[config.mk]
export PLATFORM = asap7
export DESIGN_NAME = led_status_ctrl
export DESIGN_NICKNAME = d
export VERILOG_FILES = /design/src/rtl/led_status_ctrl.sv
export SDC_FILE = /design/constraint.sdc
export NUM_CORES = 1
export LEC_CHECK = 0
export BUFFER_PORTS_ARGS = -buffer_cell BUFx2_ASAP7_75t_R
export CORE_MARGIN = 1.2
export CORE_UTILIZATION = 61
export CORNER = BC
export CTS_CLUSTER_DIAMETER = 15
export DETAILED_ROUTE_END_ITERATION = 12
export HOLD_SLACK_MARGIN = 2.0
export MAX_ROUTING_LAYER = M5
export PLACE_DENSITY_LB_ADDON = 0.05
export REMOVE_ABC_BUFFERS = 1
export SKIP_CTS_REPAIR_TIMING = 1
export SYNTH_ARGS = -nofsm -noshare
export SYNTH_HDL_FRONTEND = slang
export SYNTH_SLANG_ARGS = --single-unit
[constraint.sdc]
# times in ps, capacitances in fF
create_clock -name clk_i -period 275 [get_ports clk_i]
set_clock_uncertainty 5 [all_clocks]
set_input_delay 27.5 -clock clk_i [delete_from_list [all_inputs] [get_ports clk_i]]
set_output_delay 27.5 -clock clk_i [all_outputs]
set_load 2 [all_outputs]
[src/rtl/led_status_ctrl.sv]
// Front-panel LED controller: merges link, activity and sticky-error state into one
// LED pattern (off / steady / activity blink / error flash code) timed by blink_i.
module led_status_ctrl #(
  parameter int unsigned ACT_HOLD    = 8,
  parameter int unsigned ERR_FLASHES = 3,
  parameter int unsigned ERR_PAUSE   = 4,
  parameter int unsigned CNT_W       = 8
) (
  input  logic             clk_i,
  input  logic             reset_i,
  input  logic             blink_i,
  input  logic             link_up_i,
  input  logic             act_pulse_i,
  input  logic             err_i,
  input  logic             err_clear_i,
  output logic             led_o,
  output logic             err_active_o,
  output logic [CNT_W-1:0] err_count_o
);

  localparam int unsigned ACT_W   = $clog2(ACT_HOLD + 1);
  localparam int unsigned FLASH_W = $clog2(ERR_FLASHES + 1);
  localparam int unsigned PAUSE_W = $clog2(ERR_PAUSE + 1);

  localparam logic [ACT_W-1:0]   ACT_LOAD   = ACT_W'(ACT_HOLD);
  localparam logic [ACT_W-1:0]   ACT_ONE    = ACT_W'(1);
  localparam logic [FLASH_W-1:0] FLASH_LAST = FLASH_W'(ERR_FLASHES);
  localparam logic [FLASH_W-1:0] FLASH_ONE  = FLASH_W'(1);
  localparam logic [PAUSE_W-1:0] PAUSE_LAST = PAUSE_W'(ERR_PAUSE);
  localparam logic [PAUSE_W-1:0] PAUSE_ONE  = PAUSE_W'(1);
  localparam logic [CNT_W-1:0]   CNT_MAX    = {CNT_W{1'b1}};
  localparam logic [CNT_W-1:0]   CNT_ONE    = CNT_W'(1);

  typedef enum logic [2:0] {
    StDown,
    StUp,
    StAct,
    StErrSync,
    StErrFlash,
    StErrPause
  } state_e;

  state_e             r_state;
  state_e             w_state_next;
  logic               r_blink_d;
  logic               w_tick;
  logic [ACT_W-1:0]   r_act_cnt;
  logic [ACT_W-1:0]   w_act_next;
  logic [FLASH_W-1:0] r_flash_cnt;
  logic [FLASH_W-1:0] w_flash_next;
  logic [FLASH_W-1:0] w_flash_inc;
  logic [PAUSE_W-1:0] r_pause_cnt;
  logic [PAUSE_W-1:0] w_pause_next;
  logic [PAUSE_W-1:0] w_pause_inc;
  logic               r_err_active;
  logic               w_err_active_next;
  logic [CNT_W-1:0]   r_err_count;
  logic [CNT_W-1:0]   w_err_count_next;
  logic               r_led;
  logic               w_led_next;
  logic               w_in_err;

  assign w_tick = blink_i & ~r_blink_d;

  // Activity hold counter; a pulse reload wins over a same-cycle tick decrement.
  always_comb begin
    w_act_next = r_act_cnt;
    if (!link_up_i) begin
      w_act_next = '0;
    end else if (act_pulse_i) begin
      w_act_next = ACT_LOAD;
    end else if (w_tick && (r_act_cnt != '0)) begin
      w_act_next = r_act_cnt - ACT_ONE;
    end
  end

  // Sticky error: a set in the same cycle as a clear keeps the error active.
  always_comb begin
    w_err_active_next = r_err_active;
    if (err_clear_i) begin
      w_err_active_next = 1'b0;
    end
    if (err_i) begin
      w_err_active_next = 1'b1;
    end
    w_err_count_next = r_err_count;
    if (err_i && (r_err_count != CNT_MAX)) begin
      w_err_count_next = r_err_count + CNT_ONE;
    end
  end

  always_comb begin
    w_state_next = r_state;
    w_flash_next = r_flash_cnt;
    w_pause_next = r_pause_cnt;
    w_flash_inc  = r_flash_cnt + FLASH_ONE;
    w_pause_inc  = r_pause_cnt + PAUSE_ONE;
    w_in_err     = (r_state == StErrSync) || (r_state == StErrFlash) ||
                   (r_state == StErrPause);

    if (w_err_active_next) begin
      if (!w_in_err) begin
        w_state_next = StErrSync;
      end else begin
        case (r_state)
          StErrSync: begin
            if (w_tick) begin
              w_state_next = StErrFlash;
              w_flash_next = '0;
            end
          end
          StErrFlash: begin
            if (w_tick) begin
              if (w_flash_inc == FLASH_LAST) begin
                w_state_next = StErrPause;
                w_pause_next = '0;
              end else begin
                w_flash_next = w_flash_inc;
              end
            end
          end
          StErrPause: begin
            if (w_tick) begin
              if (w_pause_inc == PAUSE_LAST) begin
                w_state_next = StErrFlash;
                w_flash_next = '0;
              end else begin
                w_pause_next = w_pause_inc;
              end
            end
          end
          default: w_state_next = StErrSync;
        endcase
      end
    end else if (!link_up_i) begin
      w_state_next = StDown;
    end else if (w_act_next != '0) begin
      w_state_next = StAct;
    end else begin
      w_state_next = StUp;
    end
  end

  // LED follows the next state and the blink level sampled this cycle.
  always_comb begin
    w_led_next = 1'b0;
    case (w_state_next)
      StUp:       w_led_next = 1'b1;
      StAct:      w_led_next = ~blink_i;
      StErrFlash: w_led_next = blink_i;
      default:    w_led_next = 1'b0;
    endcase
  end

  always_ff @(posedge clk_i or posedge reset_i) begin
    if (reset_i) begin
      r_state      <= StDown;
      r_blink_d    <= 1'b0;
      r_act_cnt    <= '0;
      r_flash_cnt  <= '0;
      r_pause_cnt  <= '0;
      r_err_active <= 1'b0;
      r_err_count  <= '0;
      r_led        <= 1'b0;
    end else begin
      r_state      <= w_state_next;
      r_blink_d    <= blink_i;
      r_act_cnt    <= w_act_next;
      r_flash_cnt  <= w_flash_next;
      r_pause_cnt  <= w_pause_next;
      r_err_active <= w_err_active_next;
      r_err_count  <= w_err_count_next;
      r_led        <= w_led_next;
    end
  end

  assign led_o        = r_led;
  assign err_active_o = r_err_active;
  assign err_count_o  = r_err_count;

endmodule

* Word-level counts from Yosys, hierarchy flattened *
Cells that the tools add are included.

cells by class
  add/subtract/negate cells = 4
  eq/ne operators = 16
  muxes and demuxes = 27
  bitwise logic cells = 3
  reductions and logical operators = 10

operators with widths
  operator                                                                  number
  3-bit 2-to-1 mux                                                          11
  2-bit 2-to-1 mux                                                          7
  3-bit == test (second input constant)                                     4
  4-bit 2-to-1 mux                                                          3
  2-bit inequality test (second input constant)                             5
  3-bit case mux with 3 select lines                                        1
  8-bit by 1-bit adder with 8-bit output (second input constant)            1
  8-bit inequality test (second input constant)                             1
  8-bit AND reduction                                                       1
  4-bit nonzero test                                                        2
  7-bit AND reduction                                                       1
  3-bit by 2-bit == test with 1-bit output (second input constant)          2
  2-bit case mux with 3 select lines                                        1
  3-bit case mux with 2 select lines                                        1
  2-bit by 1-bit inequality test with 1-bit output (second input constant)  2
  4-bit by 1-bit subtractor with 4-bit output (second input constant)       1
  3-bit by 1-bit adder with 3-bit output (second input constant)            1
  3-bit by 1-bit == test with 1-bit output (second input constant)          1
  1-bit case mux with 3 select lines                                        1
  3-bit nonzero test                                                        1
  2-bit by 1-bit adder with 2-bit output (second input constant)            1
  2-bit == test (second input constant)                                     1
  1-bit logical AND                                                         2
  1-bit logical OR                                                          2
  4 further kinds                                                           6

storage, ports and cells
  flip-flop bits (word level) = 23
  output and inout port bits = 10
  logic and storage cells = 68

* Longest topological paths before layout *
Gate-level depths: netlist of run 1.

  word-level depth = 12
  depth in mapped cells = 6

* Least setup slack after synthesis of run 1 *
OpenSTA, ideal clock, no wires.

  path kind = register to register
  from = reg r_blink_d
  to = reg r_flash_cnt[1]
  library setup time = 5.7 ps
  arrival time = 168.5 ps
  data required time = 264.3 ps
  path slack = 95.8 ps
  cell stages (with the launch flop) = 6
  period minus slack after synthesis = 179.2 ps
  path through = DFFASRHQNx1 > NAND2x2 > OR4x1 > AO221x2 > OR3x1 > AO32x1

on the way
  longest elaborated chain between the ends = 4
  elaborated cells between the ends (all ways) = 6

RTL lines
  what                               line  source
  start: declaration                 45    logic r_blink_d;
  start signal: assignment           167   r_blink_d <= blink_i;
  1-bit inverter (*)                 63    assign w_tick = blink_i & ~r_blink_d;
  1-bit AND (*)                      63
  2-bit inequality test (no line)    -
  8-bit AND reduction (no line) (*)  -
  end signal: assignment             169   r_flash_cnt <= w_flash_next;
  end: declaration                   49    logic [FLASH_W-1:0] r_flash_cnt;

Every way passes the cells marked *; elsewhere a longest branch is shown, timed or not.
A chain may end at the register's enable or synchronous reset.

* Final worst setup path of run 1 *
  from = reg r_state[0]
  to = reg r_flash_cnt[1]

on the way
  longest elaborated chain between the ends = 4
  elaborated cells between the ends (all ways) = 13

RTL lines
  what                                                                              line     source
  start: declaration                                                                43       state_e r_state;
  start signal: assignment                                                          157      r_state <= StDown;
  start signal: assignment                                                          166      r_state <= w_state_next;
  3-bit by 2-bit == test with 1-bit output / 3-bit == test (equally long branches)  98, 105
  1-bit logical OR (2 in series)                                                    98       w_in_err = (r_state == StErrSync) || (r_state == StErrFlash) ||
  8-bit AND reduction (no line)                                                     -

Parallel ways exist; a longest one is shown, timed or not.

==> results of run 1 <==
## worst max-delay path: cells and delay by family, from the launching register on
family	cells	cell delay [ps]
buf+inv	1	12
compound gates	2	55
simple gates	2	46
flops	1	61
## through the flow
stage | util (%) | setup WS (ps) | area (sq um)
4_1_cts | 75.3 | 86.4 | 22.4
6_report | 76.0 | 85.7 | 22.6
5_1_grt | 76.0 | 79.5 | 22.6
2_1_floorplan | - | 95.8 | 19.6
3_5_place_dp | 73.8 | 89.1 | 21.9
3_3_place_gp | 73.8 | 92.6 | 21.9
## routing by layer
layer  GRT usage [%]  share of wire [%]  vias to the layer above
M2              13.3                 34                      728
M6                 -                  0                        0
M5              2.09                2.2                        0
M3              14.0                 54                       66
M4              1.76                9.6                        9
M7                 -                  0                        -
M1                 -                  -                      514
## layout by cell type, fill, tap and decap left out
master,n
TIEHIx1,23
AND4x1,4
AO31x2,1
OA211x2,1
OAI21x1,4
AO221x2,2
AND5x1,2
OA21x2,3
OR3x1,8
OR2x2,1
NOR3x1,3
NAND2x1,3
AO21x1,6
XNOR2x2,4
DFFASRHQNx1,23
INVx2,1
AOI21x1,7
AO32x1,2
OR4x1,4
NOR2x1,5
BUFx12,1
OR5x1,1
BUFx2,22
AND2x2,9
AOI211x1,2
AND3x1,6
INVx1,28
NAND2x2,1
## layout make-up
| type | count | area (sq um) |
|---|---|---|
| flip-flops and latches | 23 | 8.72 |
| fillers | 148 | 7.13 |
| multi-input cells | 79 | 8.60 |
| clock buffers | 4 | 0.452 |
| tie cells | 23 | 1.01 |
| well taps | 40 | 1.17 |
| repair buffers | 19 | 1.39 |
| inverters | 29 | 1.28 |
## cell families (layout without fill, tap and decap cells)
kind of cell | Yosys count | count (layout)
other | 1 | 23
AOI/OAI and AO/OA | 28 | 28
buffers and inverters | 31 | 52
DFF | 23 | 23
xor gates and xnor gates | 4 | 4
and+or+nand+nor | 47 | 47
## how the worst min path moves through the flow
| stage | start | to | slack, ps |
|---|---|---|---|
| global placement | blink_i | r_blink_d$_DFF_PP0_ | 32 |
| detailed placement | blink_i | r_blink_d$_DFF_PP0_ | 32 |
| CTS | blink_i | r_blink_d$_DFF_PP0_ | -11 |
| finish | act_pulse_i | r_act_cnt[3]$_DFF_PP0_ | 7 |
| floorplan | blink_i | r_blink_d$_DFF_PP0_ | 13 |
| global route | act_pulse_i | r_act_cnt[3]$_DFF_PP0_ | 7 |
## sequential cells by signal, summed over array words and instances (netlist names)
signal and count:
r_flash_cnt 2, r_blink_d 1, led_o 1, r_pause_cnt 3
r_act_cnt 4, r_state 3, err_count_o 8, err_active_o 1
## power by group through the flow
stage | combinational [mW] | clock (mW) | sequential (mW)
2_1_floorplan | 0.111 | 0 | 0.177
5_1_grt | 0.150 | 0.0823 | 0.181
6_report | 0.143 | 0.0777 | 0.179
3_5_place_dp | 0.142 | 0 | 0.183
3_3_place_gp | 0.139 | 0 | 0.182
4_1_cts | 0.143 | 0.0788 | 0.179
## Yosys cell counts, drive strengths merged, types with 4 or more instances
| master | count |
|---|---|
| AND2 | 9 |
| AND3 | 6 |
| NAND2 | 4 |
| AND4 | 4 |
| OR3 | 8 |
| AOI21 | 7 |
| OR4 | 4 |
| INV | 29 |
| OAI21 | 4 |
| NOR2 | 5 |
| AO21 | 6 |
| XNOR2 | 4 |
| DFFASRHQN | 23 |
==> run_results.csv, run 1 <==
group,metric,value,unit
outcome,run_status,"complete, no violations",
critical_path,r2r_end,"r_flash_cnt[1]$_DFFE_PP0P_",
synthesis,async_reset_ff_share,100,%
critical_path,crit_required,296,ps
cts,cts.sinks,23,
power_and_ir_drop,p_comb_share,35.7,%
sta,slew_viol_final,0,
global_route,grt_pass1_wl,519,microns
floorplan,die-area,63.4,sq um
cts,cts_tree,"built",
synthesis,synthCells,134,
place,gp_congestion,0.532,
floorplan,dieWidth,7.96,microns
critical_path,reg2reg_from,"r_state[0]$_DFF_PP0_",
synthesis,synth_top_area_cell,"DFFASRHQNx1",
sta,setup_viol_count_final,0,
sta,holdWs,7.49,ps
power_and_ir_drop,pwr-share-clk,19.5,%
detailed_routing,m4WireLength,30,microns
detailed_routing,wl_m3,168,microns
power_and_ir_drop,ir_drop,9.68,mV
global_route,grt_max_degree,24,
sta,finalCritPeriodShare,68.8,%
synthesis,synth_comb_area_leader,"simple AND/OR/NAND/NOR gates",
sta,hold_violations,0,
critical_path,r2r_slack,86,ps
critical_path,cp_data_arrival_time,210,ps
cts,cts_root_buf,"BUFx2",
detailed_routing,wire_per_inst,1.44,microns
global_route,gr-total-overflow,0,
critical_path,path_max_fanout,6,
place,dpl.hpwl,250,microns
final_layout,syn2layout_area_growth,19.9,%
synthesis,syn_area_per_cell,0.141,sq um
cts,htree_levels,1,
power_and_ir_drop,finalPower,0.400,mW
synthesis,yosys_most_used_dff,"DFFASRHQNx1",
sta,worst_slew_pin_slew,138,ps
synthesis,synthAdderAreaFrac,0,%
floorplan,initial_core_util,63.4,%
critical_path,start_kind,"flip-flop",
synthesis,ys_ff_latch,23,
sta,slew_headroom,57.0,%
floorplan,io_pins,17,
sta,rsz0062_at_grt,"no",
sta,fin_crit,189,ps
detailed_routing,wl_m2,106,microns
detailed_routing,drc,0,
place,place_inst,210,
power_and_ir_drop,cellPowerDensity,17700,nW/um^2
place,io_buffers,16,
synthesis,synth_cell_types,28,
global_route,grt_pass1_vias,1243,
detailed_routing,vias,1317,
cts,clk_latency,36,ps
synthesis,synth_compound_area_share,17.9,%
synthesis,synth_area,18.9,sq um
power_and_ir_drop,power_frac_seq,44.8,%
detailed_routing,firstDrtPassIters,4,
hold_path,hold_depth,3,
critical_path,critical_path_class,"reg2reg",
critical_path,path_cells,"INVx1 -> AND3x1 -> AO221x2 -> OR3x1 -> AO32x1",
detailed_routing,vias_per_cell,6.07,
final_layout,instances_no_fill,217,
final_layout,nets,185,
critical_path,cpPeakStageDelay,61,ps
critical_path,crit_path_top_delay_cell,"DFFASRHQNx1",
cts,clk_path_buf_depth,2,
detailed_routing,drt_wl_total,313,microns
synthesis,synth_xor_area_share,3.40,%
critical_path,end_kind,"flip-flop",
floorplan,rows,20,
synthesis,yosys.area_share.simple,24.3,%
hold_path,hp-class,"in2reg",
global_route,gr-usage-all-layers,8.38,%
synthesis,yosys_warnings,1,
synthesis,yosysSeqAreaShare,46.2,%
cts,cts_made_buffers,3,
synthesis,synth_area_leaders,"DFFASRHQNx1 (46%), INVx1 (6.5%), AOI21x1 (4.3%)",
critical_path,startpoint,"r_state[0]$_DFF_PP0_",
sta,final.setup.tns,0,ps
detailed_routing,antenna_left,0,
synthesis,synth_top_area_share,46.2,%
sta,max_freq,5280,MHz
cts,clkTransAtPathRegs,29,ps
floorplan,coreArea,29.7,sq um
floorplan,fp.dieH,7.96,microns
detailed_routing,drt_iter0_drc,34,
power_and_ir_drop,switchingPower,0.143,mW
critical_path,reg2reg_depth,5,
run,drv_cap,0,
power_and_ir_drop,leakage,10.7,nW
final_layout,drive_above_1_share,26.0,%
final_layout,num_antenna_cells,0,
power_and_ir_drop,swShare,35.8,%
power_and_ir_drop,p_int,0.256,mW
critical_path,crit_path_end,"r_flash_cnt[1]$_DFFE_PP0P_",
Note: power is estimated with default switching activity, not from simulation.
==> inputs of run 2 (changes only) <==
--- a/config.mk
+++ b/config.mk
@@ -7,7 +7,7 @@
 export LEC_CHECK = 0
 export BUFFER_PORTS_ARGS = -buffer_cell BUFx2_ASAP7_75t_R
 export CORE_MARGIN = 1.2
-export CORE_UTILIZATION = 61
+export CORE_UTILIZATION = 52
 export CORNER = BC
 export CTS_CLUSTER_DIAMETER = 15
 export DETAILED_ROUTE_END_ITERATION = 12
==> constraint.sdc (replaced) <==
# times in ps, capacitances in fF
create_clock -name clk_i -period 150 [get_ports clk_i]
set_clock_uncertainty 5 [all_clocks]
set_input_delay 15 -clock clk_i [delete_from_list [all_inputs] [get_ports clk_i]]
set_output_delay 15 -clock clk_i [all_outputs]
set_load 2 [all_outputs]
==> run 2 against run 1 <==
Core utilization rose by 3.0 points. Global-route usage fell by 0.10 points. Fmax rose by 6.0%. Critical endpoint unchanged. Die area rose by 12%. Register-to-register slack got worse by 110 ps. The flow now finishes with violations (setup timing). Highest routed layer unchanged. Routed wire length rose by 8.6%. Combinational power rose to 2.7 times the previous value. Count of clock-buffer cells in the layout did not move.
==> run_results.csv, run 2 (synthesized netlist as in run 1, its figures left out) <==
group,metric,value,unit
sta,slew_headroom,82.8,%
outcome,violations,"setup timing",
floorplan,fp.dieH,8.42,microns
place,postPlaceCellArea,24.6,sq um
place,place_inst,242,
power_and_ir_drop,ir_drop,8.51,mV
final_layout,largest_reg_flops,8,
critical_path,cp_data_arrival_time,209,ps
critical_path,reg2reg_from,"r_blink_d$_DFF_PP0_",
cts,cts_made_buffers,3,
power_and_ir_drop,power_frac_seq,36.6,%
critical_path,reg2reg_depth,6,
hold_path,min_to,"r_blink_d$_DFF_PP0_",
sta,max_freq,5600,MHz
detailed_routing,drc,0,
cts,clk_latency,36,ps
global_route,gr-total-overflow,0,
floorplan,io_pins,17,
cts,clkTransAtPathRegs,29,ps
cts,htree_levels,1,
sta,fin_crit,179,ps
floorplan,initial_core_util,56.0,%
final_layout,syn2layout_area_growth,41.0,%
critical_path,r2r_slack,-29,ps
power_and_ir_drop,p_comb_share,46.5,%
critical_path,start_kind,"flip-flop",
final_layout,final_common_cell,"BUFx3",
outcome,run_status,"complete, but fails checks",
critical_path,crit_required,181,ps
place,io_buffers,16,
place,preCtsSetupSlack,-28.3,ps
cts,cts_tree,"built",
sta,slew_viol_final,0,
hold_path,hold_depth,3,
floorplan,coreArea,33.7,sq um
place,dpl.hpwl,257,microns
sta,setup_ws,-28.6,ps
floorplan,dieWidth,8.42,microns
sta,finalCritPeriodShare,119,%
final_layout,nets,226,
detailed_routing,antenna_left,0,
final_layout,drive_above_1_share,42.2,%
global_route,grt_max_degree,24,
cts,cts_root_buf,"BUFx2",
critical_path,path_max_fanout,5,
detailed_routing,drt_iter0_drc,27,
cts,clk_path_buf_depth,2,
critical_path,critical_path_class,"reg2reg",
hold_path,worstHoldStart,"blink_i",
critical_path,end_kind,"flip-flop",
final_layout,instances_no_fill,260,
hold_path,hp-class,"in2reg",
power_and_ir_drop,leakage,14.6,nW
sta,worst_slew_pin_slew,55.2,ps
sta,setup_viol_count_final,16,
place,gp_congestion,0.548,
final_layout,num_antenna_cells,0,
global_route,gr-usage-all-layers,8.28,%
detailed_routing,vias,1446,
floorplan,rows,21,
detailed_routing,wire_per_inst,1.31,microns
final_layout,final_cell_mix,"BUFx3 (37), INVx1 (25), BUFx2 (23), DFFASRHQNx1 (23), TIEHIx1 (23)",
detailed_routing,firstDrtPassIters,2,
detailed_routing,drt_wl_total,340,microns
run,drv_cap,0,
power_and_ir_drop,pwr-share-clk,16.9,%
detailed_routing,vias_per_cell,5.56,
power_and_ir_drop,cellPowerDensity,31800,nW/um^2
power_and_ir_drop,switchingPower,0.286,mW
final_layout,final_area,26.6,sq um
sta,holdWs,5.68,ps
floorplan,die-area,70.9,sq um
sta,hold_violations,0,
power_and_ir_drop,p_int,0.560,mW
cts,cts.sinks,23,
sta,final.setup.tns,-262,ps
global_route,grt_pass1_vias,1380,
critical_path,r2r_end,"r_flash_cnt[1]$_DFFE_PP0P_",
global_route,grt_pass1_wl,582,microns
sta,rsz0062_at_grt,"yes",
power_and_ir_drop,swShare,33.8,%
[run 2: changes by cell type in the layout (fill, tap and decap cells not counted), sizes merged]
cell	change
BUF	+41
[run 2: worst max-delay path by stage]
stage,cells after the start,start,slack [ps],endpoint
4_1_cts,4,r_state[0]$_DFF_PP0_,-31,r_pause_cnt[0]$_DFFE_PP0P_
3_5_place_dp,4,r_state[0]$_DFF_PP0_,-28,r_pause_cnt[0]$_DFFE_PP0P_
3_3_place_gp,5,r_blink_d$_DFF_PP0_,-27,r_flash_cnt[1]$_DFFE_PP0P_
5_1_grt,5,r_state[0]$_DFF_PP0_,-37,r_flash_cnt[1]$_DFFE_PP0P_
2_1_floorplan,5,r_blink_d$_DFF_PP0_,-29,r_flash_cnt[1]$_DFFE_PP0P_
6_report,6,r_blink_d$_DFF_PP0_,-29,r_flash_cnt[1]$_DFFE_PP0P_
[run 2: per-layer routing]
| layer | track usage [%] | vias up | routed length [microns] |
|---|---|---|---|
| M1 | - | 596 | - |
| M2 | 14.3 | 778 | 135 |
| M4 | 1.67 | 8 | 25 |
| M5 | 1.93 | 0 | 8 |
| M3 | 12.9 | 64 | 170 |
| M6 | - | 0 | 0 |
| M7 | - | - | 0 |
[run 2: layout make-up]
cell class,count,area [sq um]
tie,23,1.01
fill,174,7.07
multi-input combinational,79,8.73
inverter,29,1.34
timing repair buffer,60,5.13
tap,42,1.22
clock buffer,4,0.452
sequential,23,8.72
[run 2: power by group through the flow]
stage               combinational, mW  sequential [mW]  clock [mW]
floorplan                       0.203            0.325           0
global placement                0.329            0.318           0
detailed placement              0.332            0.319           0
CTS                             0.334            0.313       0.146
global route                    0.412            0.313       0.154
finish                          0.393            0.310       0.143
[run 2: stage by stage]
stage                     utilization, %  total power [mW]
after floorplan                        -             0.528
after global placement              73.1             0.646
after detailed placement            73.1             0.651
after CTS                           74.5             0.792
after global routing                79.0             0.879
final                               79.0             0.846
[run 2: critical path, cell delays in order, from the launching register on]
cell and delay, ps:
DFFASRHQNx1 46, BUFx6f 17, NAND2x2 7, OR4x1 26, AO221x2 30, OR3x1 24, AO32x1 23
==> inputs of run 3 (changes only) <==
--- a/config.mk
+++ b/config.mk
@@ -13,8 +13,9 @@
 export DETAILED_ROUTE_END_ITERATION = 12
 export HOLD_SLACK_MARGIN = 2.0
 export MAX_ROUTING_LAYER = M5
-export PLACE_DENSITY_LB_ADDON = 0.05
+export PLACE_DENSITY = 0.77
 export REMOVE_ABC_BUFFERS = 1
+export SETUP_SLACK_MARGIN = 30.0
 export SKIP_CTS_REPAIR_TIMING = 1
 export SYNTH_ARGS = -nofsm -noshare
 export SYNTH_HDL_FRONTEND = slang
==> constraint.sdc (replaced) <==
# times in ps, capacitances in fF
create_clock -name clk_i -period 140 [get_ports clk_i]
set_clock_uncertainty 5 [all_clocks]
set_input_delay 14 -clock clk_i [delete_from_list [all_inputs] [get_ports clk_i]]
set_output_delay 14 -clock clk_i [all_outputs]
set_load 2 [all_outputs]
==> run 3 against run 2 <==
Final cell count is 3.8% higher. The flow still finishes with violations (setup timing). Critical endpoint unchanged. Cell area is 4.9% higher. Routed wire length is 30% higher. Sequential power is 7.4% higher. Critical path depth is 1 lower.
==> run_results.csv, run 3 (synthesized netlist as in run 1, its figures left out) <==
group,metric,value,unit
sta,setup_ws,-41.1,ps
final_layout,multiInputGateArea,8.73,sq um
floorplan,dieWidth,8.42,microns
sta,setup_viol_count_final,28,
run,drv_cap,0,
power_and_ir_drop,pwr-share-clk,11.9,%
final_layout,final.fill_count,141,
detailed_routing,wire_per_inst,1.64,microns
outcome,run_status,"complete, but fails checks",
place,dpl.hpwl,290,microns
critical_path,r2r_end,"r_flash_cnt[1]$_DFFE_PP0P_",
floorplan,die-area,70.9,sq um
cts,clk_path_buf_depth,2,
final_layout,final_cell_mix,"BUFx3 (48), DFFASRHQNx1 (23), TIEHIx1 (23), INVx1 (18), BUFx2 (17)",
power_and_ir_drop,leakage,16.2,nW
sta,finalCritPeriodShare,129,%
final_layout,syn2layout_area_growth,48.0,%
sta,slew_headroom,82.7,%
sta,hold_violations,0,
critical_path,cp_data_arrival_time,202,ps
final_layout,regArea,8.72,sq um
critical_path,end_kind,"flip-flop",
sta,worst_slew_pin_slew,55.3,ps
sta,max_freq,5520,MHz
detailed_routing,drt_iter0_drc,39,
cts,cts_made_buffers,3,
critical_path,startpoint,"r_state[0]$_DFF_PP0_",
final_layout,nets,236,
cts,clk_latency,37,ps
cts,cts_tree,"built",
detailed_routing,vias_per_cell,5.83,
power_and_ir_drop,switchingPower,0.346,mW
floorplan,io_pins,17,
critical_path,crit_required,161,ps
critical_path,path_max_fanout,6,
sta,final.setup.tns,-554,ps
cts,clkTransAtPathRegs,28,ps
power_and_ir_drop,ir_drop,7.15,mV
power_and_ir_drop,finalPower,0.973,mW
global_route,gr-total-overflow,0,
critical_path,r2r_slack,-41,ps
final_layout,final_common_cell,"BUFx3",
detailed_routing,vias,1574,
detailed_routing,firstDrtPassIters,4,
floorplan,rows,21,
cts,htree_levels,1,
cts,cts_root_buf,"BUFx2",
floorplan,coreArea,33.7,sq um
power_and_ir_drop,p_comb_share,53.9,%
critical_path,crit_path_end,"r_flash_cnt[1]$_DFFE_PP0P_",
detailed_routing,drc,0,
global_route,grt_pass1_wl,588,microns
sta,slew_viol_final,0,
final_layout,num_antenna_cells,0,
power_and_ir_drop,cellPowerDensity,34900,nW/um^2
detailed_routing,antenna_left,0,
hold_path,hp-class,"in2reg",
global_route,grt_pass1_vias,1414,
global_route,grt_max_degree,24,
sta,fin_crit,181,ps
outcome,violations,"setup timing",
power_and_ir_drop,p_int,0.627,mW
power_and_ir_drop,swShare,35.5,%
final_layout,largest_reg_flops,8,
critical_path,reg2reg_from,"r_state[0]$_DFF_PP0_",
floorplan,initial_core_util,56.0,%
sta,rsz0062_at_grt,"yes",
critical_path,reg2reg_depth,5,
detailed_routing,drt_wl_total,442,microns
cts,cts.sinks,23,
place,io_buffers,16,
final_layout,drive_above_1_share,47.8,%
floorplan,fp.dieH,8.42,microns
place,gp_congestion,0.550,
critical_path,start_kind,"flip-flop",
critical_path,critical_path_class,"reg2reg",
global_route,gr-usage-all-layers,8.61,%
power_and_ir_drop,power_frac_seq,34.2,%
==> run 3: metal layers <==
layer  track usage (%)  wire, microns
M4                1.31             34
M7                   -              0
M2                12.4            132
M3                15.5            258
M6                   -              0
M5                2.61             16
==> run 3: through the flow <==
| step | cells | hold WS (ps) | util (%) | cell area [sq um] | setup WS [ps] |
|---|---|---|---|---|---|
| detailed placement | 246 | 28.8 | 74.2 | 25.0 | -39.3 |
| global placement | 246 | 27.9 | 74.2 | 25.0 | -37.2 |
| finish | 270 | 4.76 | 82.9 | 27.9 | -41.1 |
| global route | 270 | 2.69 | 82.9 | 27.9 | -45.4 |
| floorplan | 154 | -0.972 | - | 19.6 | -39.2 |
| CTS | 250 | -13.0 | 75.0 | 25.3 | -42.7 |
==> run 3: worst min-delay path by stage <==
stage | cells past startpoint | startpoint | end | slack, ps
2_1_floorplan | 0 | blink_i | r_blink_d$_DFF_PP0_ | -1
3_3_place_gp | 3 | link_up_i | r_act_cnt[3]$_DFF_PP0_ | 28
3_5_place_dp | 3 | link_up_i | r_act_cnt[3]$_DFF_PP0_ | 29
4_1_cts | 3 | link_up_i | r_act_cnt[3]$_DFF_PP0_ | -13
5_1_grt | 3 | blink_i | r_blink_d$_DFF_PP0_ | 3
6_report | 3 | blink_i | r_blink_d$_DFF_PP0_ | 5
==> run 3: cell type report <==
type / instances / area share, %
Sequential cell: 23 / 31.2
Inverter: 29 / 5.33
Tap cell: 42 / 4.39
Timing Repair Buffer: 70 / 23.1
Tie cell: 23 / 3.60
Clock buffer: 4 / 1.04
Multi-Input combinational cell: 79 / 31.3
==> run 3: power groups by stage <==
stage / logic (mW) / clock network [mW] / registers, mW
after global routing: 0.543 / 0.124 / 0.335
after detailed placement: 0.386 / 0 / 0.338
after floorplan: 0.218 / 0 / 0.348
after CTS: 0.387 / 0.114 / 0.332
after global placement: 0.378 / 0 / 0.337
final: 0.525 / 0.116 / 0.333
==> run 3: worst max-delay path: stages (launching register included) <==
cell and delay [ps]:
DFFASRHQNx1 59, INVx1 13, AND3x2 26, AO221x2 32, OR3x1 17, AO32x1 19
